===== src/rtl/cpu_defs.sv =====
// Shared MDU definitions: operation encodings, FSM state encoding and default operand width.
package cpu_defs;

  localparam int MDU_WIDTH = 32;

  localparam logic MDU_MULT = 1'b0;
  localparam logic MDU_DIV  = 1'b1;

  typedef enum logic [1:0] {
    IDLE = 2'd0,
    MULT = 2'd1,
    DIV  = 2'd2,
    FIN  = 2'd3
  } mdu_state_e;

endpackage


===== src/rtl/mult_div_unit_if.sv =====
// Request/result bundle between the control unit + datapath (master) and the MDU (slave).
// The sgn port exists only when MDU_UNSIGNED_EN is defined.
interface mult_div_unit_if #(
  parameter int WIDTH = 32
);
  logic             start;
  logic             op;
`ifdef MDU_UNSIGNED_EN
  logic             sgn;
`endif
  logic [WIDTH-1:0] a;
  logic [WIDTH-1:0] b;
  logic             busy;
  logic             done;
  logic             div0;
  logic [WIDTH-1:0] hi;
  logic [WIDTH-1:0] lo;

`ifdef MDU_UNSIGNED_EN
  modport master (output start, op, sgn, a, b, input busy, done, div0, hi, lo);
  modport slave  (input start, op, sgn, a, b, output busy, done, div0, hi, lo);
`else
  modport master (output start, op, a, b, input busy, done, div0, hi, lo);
  modport slave  (input start, op, a, b, output busy, done, div0, hi, lo);
`endif

endinterface


===== src/rtl/mdu_addsub.sv =====
// W-bit add/subtract shared by the Booth step and the restoring-division trial subtract.
// cout_o is the raw carry; for subtraction it is 1 when a_i >= b_i (unsigned).
module mdu_addsub #(
  parameter int W = 33
) (
  input  logic [W-1:0] a_i,
  input  logic [W-1:0] b_i,
  input  logic         sub_i,
  output logic [W-1:0] sum_o,
  output logic         cout_o
);

  logic [W-1:0] b_x;

  assign b_x             = sub_i ? ~b_i : b_i;
  assign {cout_o, sum_o} = {1'b0, a_i} + {1'b0, b_x} + {{W{1'b0}}, sub_i};

endmodule


===== src/rtl/mult_div_unit.sv =====
// Iterative signed multiply (radix-2 Booth) / divide (restoring) producing HI/LO; done WIDTH+1 cycles after start.
// Optional MDU_UNSIGNED_EN adds the sgn input for multu/divu.
module mult_div_unit
  import cpu_defs::*;
#(
  parameter int WIDTH = MDU_WIDTH,
  parameter int CNT_W = 6
) (
  input logic            clk,
  input logic            reset,
  mult_div_unit_if.slave mdu
);

  localparam int XW = WIDTH + 1;

  mdu_state_e       state_q;
  logic [CNT_W-1:0] cnt_q;
  logic [XW-1:0]    acc_q;   // Booth upper half / division remainder
  logic [WIDTH-1:0] mpl_q;   // Booth multiplier / dividend shifting into quotient
  logic [XW-1:0]    mcd_q;   // multiplicand / divisor magnitude
  logic             prev_q;
  logic             sa_q;
  logic             sb_q;
  logic             sgn_q;
  logic             busy_q;
  logic             done_q;
  logic             div0_q;
  logic [WIDTH-1:0] hi_q;
  logic [WIDTH-1:0] lo_q;

  logic             sgn_in;
  logic             a_neg;
  logic             b_neg;
  logic             b_zero;
  logic [WIDTH-1:0] a_mag;
  logic [WIDTH-1:0] b_mag;
  logic             last_step;

  logic [XW-1:0]    shl_rem;
  logic [XW-1:0]    add_a;
  logic             add_sub;
  logic [XW-1:0]    add_sum;
  logic             add_cout;
  logic             add_ext;
  logic [XW:0]      booth_wide;
  logic [XW-1:0]    booth_acc;
  logic [WIDTH-1:0] booth_mpl;
  logic [WIDTH-1:0] mul_hi;
  logic [XW-1:0]    div_rem;
  logic [WIDTH-1:0] div_quo;
  logic [WIDTH-1:0] div_hi;
  logic [WIDTH-1:0] div_lo;

`ifdef MDU_UNSIGNED_EN
  assign sgn_in = mdu.sgn;
`else
  assign sgn_in = 1'b1;
`endif

  assign a_neg     = sgn_in & mdu.a[WIDTH-1];
  assign b_neg     = sgn_in & mdu.b[WIDTH-1];
  assign b_zero    = (mdu.b == '0);
  assign a_mag     = a_neg ? -mdu.a : mdu.a;
  assign b_mag     = b_neg ? -mdu.b : mdu.b;
  assign last_step = (cnt_q == CNT_W'(WIDTH - 1));

  // Shared adder: Booth add/sub on the upper half in MULT, trial subtract in DIV.
  assign shl_rem = {acc_q[WIDTH-1:0], mpl_q[WIDTH-1]};
  assign add_a   = (state_q == DIV) ? shl_rem : acc_q;
  assign add_sub = (state_q == DIV) | (mpl_q[0] & ~prev_q);

  mdu_addsub #(.W(XW)) u_addsub (
    .a_i    (add_a),
    .b_i    (mcd_q),
    .sub_i  (add_sub),
    .sum_o  (add_sum),
    .cout_o (add_cout)
  );

  // True sign of the XW+1-bit result, so the arithmetic shift survives an overflowing add.
  assign add_ext    = add_a[XW-1] ^ mcd_q[XW-1] ^ add_sub ^ add_cout;
  assign booth_wide = (mpl_q[0] == prev_q) ? {acc_q[XW-1], acc_q} : {add_ext, add_sum};
  assign booth_acc  = booth_wide[XW:1];
  assign booth_mpl  = {booth_wide[0], mpl_q[WIDTH-1:1]};

  always_comb begin
    mul_hi = booth_acc[WIDTH-1:0];
`ifdef MDU_UNSIGNED_EN
    // Zero-extended multiplier: top Booth pair (0, b[WIDTH-1]) adds the multiplicand at weight 2^WIDTH.
    if (!sgn_q && mpl_q[0]) begin
      mul_hi = booth_acc[WIDTH-1:0] + mcd_q[WIDTH-1:0];
    end
`endif
  end

  assign div_rem = add_cout ? add_sum : shl_rem;
  assign div_quo = {mpl_q[WIDTH-2:0], add_cout};
  assign div_lo  = (sgn_q & (sa_q ^ sb_q)) ? -div_quo : div_quo;
  assign div_hi  = (sgn_q & sa_q) ? -div_rem[WIDTH-1:0] : div_rem[WIDTH-1:0];

  always_ff @(posedge clk or posedge reset) begin
    if (reset) begin
      state_q <= IDLE;
      cnt_q   <= '0;
      acc_q   <= '0;
      mpl_q   <= '0;
      mcd_q   <= '0;
      prev_q  <= 1'b0;
      sa_q    <= 1'b0;
      sb_q    <= 1'b0;
      sgn_q   <= 1'b0;
      busy_q  <= 1'b0;
      done_q  <= 1'b0;
      div0_q  <= 1'b0;
      hi_q    <= '0;
      lo_q    <= '0;
    end else begin
      done_q <= 1'b0;
      div0_q <= 1'b0;
      unique case (state_q)
        IDLE: begin
          if (mdu.start) begin
            busy_q <= 1'b1;
            cnt_q  <= '0;
            prev_q <= 1'b0;
            acc_q  <= '0;
            sgn_q  <= sgn_in;
            if (mdu.op == MDU_MULT) begin
              mpl_q   <= mdu.b;
              mcd_q   <= {a_neg, mdu.a};
              state_q <= MULT;
            end else if (b_zero) begin
              done_q  <= 1'b1;
              div0_q  <= 1'b1;
              state_q <= FIN;
            end else begin
              mpl_q   <= a_mag;
              mcd_q   <= {1'b0, b_mag};
              sa_q    <= a_neg;
              sb_q    <= b_neg;
              state_q <= DIV;
            end
          end
        end
        MULT: begin
          acc_q  <= booth_acc;
          mpl_q  <= booth_mpl;
          prev_q <= mpl_q[0];
          cnt_q  <= cnt_q + CNT_W'(1);
          if (last_step) begin
            hi_q    <= mul_hi;
            lo_q    <= booth_mpl;
            done_q  <= 1'b1;
            state_q <= FIN;
          end
        end
        DIV: begin
          acc_q <= div_rem;
          mpl_q <= div_quo;
          cnt_q <= cnt_q + CNT_W'(1);
          if (last_step) begin
            hi_q    <= div_hi;
            lo_q    <= div_lo;
            done_q  <= 1'b1;
            state_q <= FIN;
          end
        end
        FIN: begin
          busy_q  <= 1'b0;
          state_q <= IDLE;
        end
      endcase
    end
  end

  assign mdu.busy = busy_q;
  assign mdu.done = done_q;
  assign mdu.div0 = div0_q;
  assign mdu.hi   = hi_q;
  assign mdu.lo   = lo_q;

endmodule


===== src/flat_wrapper.sv =====
// flat-port wrapper written by rule: the top's interface ports become plain ports
module mult_div_unit_flat import cpu_defs::*;
#(
  parameter int WIDTH = MDU_WIDTH,
  parameter int CNT_W = 6
)
  (clk, reset, mdu_start, mdu_op, mdu_a, mdu_b, mdu_busy, mdu_done, mdu_div0, mdu_hi, mdu_lo);
  mult_div_unit_if #(.WIDTH(WIDTH)) mdu_i ();
  input logic clk;
  input logic reset;
  input wire logic [$bits(mdu_i.start)-1:0] mdu_start;
  input wire logic [$bits(mdu_i.op)-1:0] mdu_op;
  input wire logic [$bits(mdu_i.a)-1:0] mdu_a;
  input wire logic [$bits(mdu_i.b)-1:0] mdu_b;
  output wire logic [$bits(mdu_i.busy)-1:0] mdu_busy;
  output wire logic [$bits(mdu_i.done)-1:0] mdu_done;
  output wire logic [$bits(mdu_i.div0)-1:0] mdu_div0;
  output wire logic [$bits(mdu_i.hi)-1:0] mdu_hi;
  output wire logic [$bits(mdu_i.lo)-1:0] mdu_lo;
  assign mdu_i.start = mdu_start;
  assign mdu_i.op = mdu_op;
  assign mdu_i.a = mdu_a;
  assign mdu_i.b = mdu_b;
  assign mdu_busy = mdu_i.busy;
  assign mdu_done = mdu_i.done;
  assign mdu_div0 = mdu_i.div0;
  assign mdu_hi = mdu_i.hi;
  assign mdu_lo = mdu_i.lo;
  mult_div_unit #(.WIDTH(WIDTH), .CNT_W(CNT_W)) u_core (.clk(clk), .reset(reset), .mdu(mdu_i));
endmodule

===== config.mk =====
export PLATFORM = asap7
export DESIGN_NAME = mult_div_unit_flat
export DESIGN_NICKNAME = d
export VERILOG_FILES = /design/src/rtl/cpu_defs.sv /design/src/rtl/mult_div_unit_if.sv /design/src/rtl/mdu_addsub.sv /design/src/rtl/mult_div_unit.sv /design/src/flat_wrapper.sv
export SDC_FILE = /design/constraint.sdc
export NUM_CORES = 1
export LEC_CHECK = 0
export BUFFER_PORTS_ARGS = -buffer_cell BUFx2_ASAP7_75t_R
export CAP_MARGIN = 10
export CORE_MARGIN = 0.5
export CORE_UTILIZATION = 55
export CORNER = WC
export CTS_CLUSTER_SIZE = 20
export DETAILED_ROUTE_END_ITERATION = 10
export GPL_TIMING_DRIVEN = 0
export HOLD_SLACK_MARGIN = 8.0
export PLACE_DENSITY = 0.75
export REMOVE_ABC_BUFFERS = 1
export SLEW_MARGIN = 20
export SYNTH_ARGS = -nofsm -noshare
export SYNTH_HDL_FRONTEND = slang
export SYNTH_SLANG_ARGS = --single-unit

===== constraint.sdc =====
# times in ps, capacitances in fF
create_clock -name clk -period 3540 [get_ports clk]
set_input_delay 708 -clock clk [delete_from_list [all_inputs] [get_ports clk]]
set_output_delay 708 -clock clk [all_outputs]
set_load 10 [all_outputs]

==> impl_metrics.ini, run 1 <==
[status]
status = completed

[clock_network]
post-cts-setup-buffers = 0
cts_resized = 0
clock_latency_ps = 124
cts_root_buf = BUFx8
cts_tree = done
hold_buffers = 0
cts_buffers = 17
clk_path_buf_depth = 2
clock-sinks = 177
path_clk_slew_ps = 22
ctsHtreeMaxLevel = 4

[logic_synthesis]
synthArstFlopShare = 1.00
syn_area_per_cell_um2 = 0.122
synth-main-ff-cell = DFFASRHQNx1
synth_cells = 2460
yosysUniqueCellTypes = 41
syn_area_um2 = 299
yosysSeqAreaShare = 0.224
ys_seq_elements = 177
yosys_warnings = 1

[finish]
synthToLayoutAreaGrowth_pct = 11.5
diodes = 0
utilization = 0.617
final_cell_mix = 234 x AO21x1, 188 x INVx1, 177 x DFFASRHQNx1, 177 x TIEHIx1
mostFrequentLayoutCell = AO21x1
final.fill_count = 2780
instances_no_fill = 2880
nNetsFinal = 2764
drive_gt1_frac = 0.393

[detailed_routing]
dr.pass1.iters = 4
routed-wl-m3_um = 4010
wl_m4_um = 1140
wl_per_cell_um = 2.82
ant_nets = 0
wirelength_m2_um = 2690
first_iter_violations = 825
drc = 0
viasPerCell = 9.12
via_count = 26300
wirelength_um = 8130

[timing]
hold_violations = 0
slew_viol_final = 0
fin_crit_sh = 0.511
holdWs_ps = 83.2
rsz0062_at_grt = false
max_freq_mhz = 552
fin_worst_skew_ps = 11.9
setup_violations = 0
worstMarginPinSlew_ps = 244
fin_crit_ps = 1811
timing.slew.headroom = 0.238
setup-tns-final_ps = 0

[min_path]
min_path_type = flop to flop

[floorplan]
core_area_um2 = 540
start_util = 0.553
chipHeight_um = 24.3
die_x_um = 24.3
num_io_pins = 135
die_area_um2 = 591
num_rows = 86

[placement]
place_congestion = 0.603
dp_hpwl_um = 6330
io_buffers = 134
placed_cells = 2844

[critical_path]
path_cells = BUFx2, OR5x1, OR5x1, OR5x1, OR4x1, OR3x1, OR4x1, OR3x1, OR5x1, OR4x1, OR2x2, NOR2x2, INVx1, OA21x2, OA211x2, AOI21x1
critPathMaxFanout = 31
worstSetupPathType = input pin to flop
crit_path_start_kind = input pin
slowest_delay_ps = 106
crit_top_cell = OR5x1
worstPathArrival_ps = 1887
crit_slowest_cell = OR5x1
worst_setup_path_end_kind = flop
crit_required_ps = 3616

[global_routing]
grt_pass1_wl_um = 12200
grt-ovfl-total = 0
grt_max_degree = 41
grt_pass1_vias = 22600
grtUsageTotal = 0.163

[run]
max_cap_viol_count = 0
-- cells by family after synthesis --
group,Yosys count,share of synthesized area
buffers and inverters,422,0.0842
and+or+nand+nor,769,0.242
xor gates and xnor gates,173,0.0928
adders and majority gates,3,0.00156
DFF,177,0.224
AOI/OAI and AO/OA,915,0.355
other,1,0.000146
-- final timing paths --
kind / startpoint / end / slack (ps) / cells after the start
worst max register to register: u_core.state_q[1] / u_core.mdu.hi[31] / 2039 / 25
min in group asynchronous: reset / u_core.mdu.lo[24] / 604 / 2
worst max-delay path: mdu_b[1] / u_core.mpl_q[2] / 1729 / 16
max in group asynchronous: reset / u_core.acc_q[7] / 2729 / 5
worst min register to register: u_core.mdu.lo[7] / u_core.mdu.lo[7] / 83 / 1
worst min-delay path: u_core.mdu.lo[7] / u_core.mdu.lo[7] / 83 / 1
-- stage by stage --
stage                     cell area [um^2]  setup slack [ps]
after floorplan                        290               678
after global placement                 305              -277
after detailed placement               324              1642
after CTS                              333              1761
after global routing                   333              1727
final                                  333              1729
-- per-layer routing --
layer | GRT usage | part of all wire | vias up
M1 | - | - | 9243
M2 | 0.385 | 0.33 | 14300
M3 | 0.332 | 0.49 | 2415
M4 | 0.0398 | 0.14 | 253
M5 | 0.0393 | 0.034 | 6
M6 | 0 | 0.00037 | 0
M7 | 0 | 0 | -
-- state kept, by name (all words and copies together) (netlist names) --
register	cells
u_core.acc_q	33
u_core.sa_q	1
u_core.mdu.lo	32
u_core.sb_q	1
u_core.state_q	2
u_core.mdu.hi	32
u_core.cnt_q	6
u_core.sgn_q	1
u_core.mcd_q	33
u_core.prev_q	1
u_core.mpl_q	32
u_core.mdu.done	1
u_core.mdu.div0	1
u_core.mdu.busy	1
-- critical path, delay by kind of cell --
| kind | cells | cell delay (ps) |
|---|---|---|
| buffers and inverters | 2 | 62 |
| and+or+nand+nor | 11 | 888 |
| AOI/OAI and AO/OA | 3 | 215 |
-- Yosys cell counts, drive strengths merged, types with 7 or more instances --
master / count / area [um^2]
AO21: 236 / 20.6
BUF: 230 / 16.8
INV: 192 / 8.40
DFFASRHQN: 177 / 67.1
OA211: 162 / 18.9
OA21: 162 / 16.5
XNOR2: 140 / 22.5
OR3: 123 / 10.8
NAND2: 113 / 9.89
AND2: 111 / 9.71
AND3: 107 / 9.36
AOI21: 102 / 11.9
AND4: 83 / 8.47
OR2: 62 / 5.42
NOR2: 59 / 5.22
OAI21: 58 / 6.77
OR4: 56 / 5.72
XOR2: 33 / 5.29
AO221: 31 / 4.52
OA22: 30 / 4.37
AO32: 26 / 3.03
AO211: 22 / 5.13
NAND3: 18 / 2.89
OR5: 16 / 1.87
AO22: 15 / 1.97
AOI211: 14 / 2.45
OAI22: 13 / 1.90
NOR3: 11 / 1.76
AND5: 10 / 1.17
AOI22: 10 / 1.46
OA31: 7 / 1.53
-- area by class of cell --
| type | instances | area [um^2] | share of cell area |
|---|---|---|---|
| Clock inverter | 12 | 2.23 | 0.00669 |
| Sequential cell | 177 | 67.1 | 0.201 |
| Timing Repair Buffer | 270 | 30.0 | 0.0900 |
| Multi-Input combinational cell | 1860 | 207 | 0.620 |
| Tap cell | 172 | 5.02 | 0.0151 |
| Inverter | 192 | 8.56 | 0.0257 |
| Tie cell | 177 | 7.74 | 0.0232 |
| Clock buffer | 20 | 5.86 | 0.0176 |
Power of run 1 is not shown: default switching activity piles up to over one toggle a cycle in this logic, so the estimate is an artifact.
==> run 2, diff against run 1 <==
--- a/config.mk
+++ b/config.mk
@@ -5,6 +5,7 @@
 export SDC_FILE = /design/constraint.sdc
 export NUM_CORES = 1
 export LEC_CHECK = 0
+export ABC_AREA = 1
 export BUFFER_PORTS_ARGS = -buffer_cell BUFx2_ASAP7_75t_R
 export CAP_MARGIN = 10
 export CORE_MARGIN = 0.5
==> constraint.sdc (replaced) <==
# times in ps, capacitances in fF
create_clock -name clk -period 1875 [get_ports clk]
set_input_delay 375 -clock clk [delete_from_list [all_inputs] [get_ports clk]]
set_output_delay 375 -clock clk [all_outputs]
set_load 10 [all_outputs]
==> impl_metrics.ini, run 2 <==
[critical_path]
critPathMaxFanout = 21
crit_path_start_kind = flop
crit_top_cell = NAND2x1
worstPathArrival_ps = 1621
crit_required_ps = 1961
crit_slowest_cell = DFFASRHQNx1
slowest_delay_ps = 143
worst_setup_path_end_kind = flop
worstSetupPathType = flop to flop

[clock_network]
ctsHtreeMaxLevel = 4
cts_root_buf = BUFx8
clock_latency_ps = 123
post-cts-setup-buffers = 0
clk_path_buf_depth = 2
path_clk_slew_ps = 23
hold_buffers = 0
cts_resized = 0
cts_buffers = 17
clock-sinks = 177
cts_tree = done

[logic_synthesis]
synth_area_leaders = DFFASRHQNx1 22%, NAND2x1 11%, OAI21x1 8.8%, NOR2x1 8.7%, AO21x1 7.6%
synthArstFlopShare = 1.00
synth_common_cells = 405 x INVx1, 382 x NAND2x1, 299 x NOR2x1
synth_top_area_cell = DFFASRHQNx1
synth_top_area_frac = 0.222
syn_area_per_cell_um2 = 0.112
yosysSeqAreaShare = 0.222
synth_cells = 2694
ys_seq_elements = 177
synth-main-ff-cell = DFFASRHQNx1
syn_area_um2 = 302
synth.most_common_cell = INVx1
yosys_warnings = 1
yosysUniqueCellTypes = 45

[timing]
setup-tns-final_ps = 0
setup_violations = 0
fin_crit_ps = 1536
slew_viol_final = 0
rsz0062_at_grt = false
fin_worst_skew_ps = 11.6
setup_ws_ps = 339
worstMarginPinSlew_ps = 247
hold_violations = 0
fin_crit_sh = 0.819
timing.slew.headroom = 0.227
max_freq_mhz = 651

[finish]
nNetsFinal = 3042
diodes = 0
final.fill_count = 2893
reg.largest.list = u_core.acc_q: 33 flops, u_core.mcd_q: 33 flops
drive_gt1_frac = 0.204
fin_area_um2 = 338
synthToLayoutAreaGrowth_pct = 11.8
mostFrequentLayoutCell = INVx1
final_cell_mix = 394 x INVx1, 382 x NAND2x1, 299 x NOR2x1

[floorplan]
num_io_pins = 135
die_x_um = 24.4
core_area_um2 = 543
chipHeight_um = 24.4
die_area_um2 = 597
num_rows = 86
start_util = 0.556

[global_routing]
grt_max_degree = 35
grt-ovfl-total = 0
grt_pass1_wl_um = 11100
grt_pass1_vias = 21900
grtUsageTotal = 0.146

[placement]
pre_cts_slack_ps = 383
dp_hpwl_um = 5870
io_buffers = 134
place_congestion = 0.601
place_area_um2 = 329

[detailed_routing]
dr.pass1.iters = 4
wl_per_cell_um = 2.23
ant_nets = 0
wirelength_um = 7030
via_count = 23700
wl_m4_um = 736
routed-wl-m3_um = 3680
viasPerCell = 7.52
first_iter_violations = 390
wirelength_m2_um = 2450
drc = 0

[min_path]
min_path_type = flop to flop

[run]
max_cap_viol_count = 0

[status]
status = completed
-- run 2: cell types whose count changed in the layout (fill, tap and decap cells not counted), moves of 55 or more --
cell / change
NAND2x1: +269
NOR2x1: +241
INVx1: +206
OAI21x1: +171
OA211x2: -152
XNOR2x2: -130
OR3x1: -92
AOI21x1: +82
AND4x1: -74
OA21x2: -64
AND3x1: -55
-- run 2: per-stage QoR --
stage,util,cells,hold slack (ps)
3_5_place_dp,0.606,3126,84.0
6_report,0.622,3158,83.5
5_1_grt,0.622,3158,85.6
2_1_floorplan,-,2727,79.4
3_3_place_gp,0.575,3033,84.0
4_1_cts,0.622,3158,84.2
-- run 2: critical path: cells and delay by family (launching register included) --
| kind | cells | cell delay (ps) |
|---|---|---|
| AOI/OAI and AO/OA | 6 | 165 |
| DFF | 1 | 143 |
| and+or+nand+nor | 13 | 489 |
| buffers and inverters | 15 | 659 |
-- run 2: metal layers --
metal | share of wire | global-route usage | vias up
M3 | 0.52 | 0.314 | 1490
M6 | 0 | 0 | 0
M4 | 0.10 | 0.0252 | 147
M5 | 0.023 | 0.0303 | 0
M1 | - | - | 9136
M2 | 0.35 | 0.335 | 13000
M7 | 0 | 0 | -
-- run 2: path summary, 6_finish.rpt --
path / start / slack, ps / cells past startpoint / to
min in group asynchronous: reset / 273 / 2 / u_core.mdu.hi[2]
max in group asynchronous: reset / 1392 / 5 / u_core.mpl_q[28]
setup reg to reg: u_core.state_q[0] / 339 / 34 / u_core.mdu.hi[23]
hold / removal: u_core.mcd_q[26] / 83 / 1 / u_core.mcd_q[26]
hold reg to reg: u_core.mcd_q[26] / 83 / 1 / u_core.mcd_q[26]
setup / recovery: u_core.state_q[0] / 339 / 34 / u_core.mdu.hi[23]
-- run 2: final cells by class --
class,count,area [um^2],area share
Clock buffer,18,5.51,0.0163
Clock inverter,14,3.12,0.00924
Inverter,412,18.5,0.0547
Multi-Input combinational cell,1961,204,0.605
Sequential cell,177,67.1,0.199
Tap cell,172,5.02,0.0149
Tie cell,177,7.74,0.0229
Timing Repair Buffer,227,26.3,0.0778
-- run 2: cell families (layout without fill, tap and decap cells) --
group,count (synthesis),in the layout,share of synthesized area
AND/OR/NAND/NOR,1000,1000,0.315
AO/OA/AOI/OAI,883,883,0.320
buffers and inverters,555,671,0.101
flip-flops,177,177,0.222
XOR/XNOR,76,76,0.0404
adder cells (fa/ha/maj),2,2,0.00111
other,1,177,0.000145
Power of run 2 is left out for the same reason.
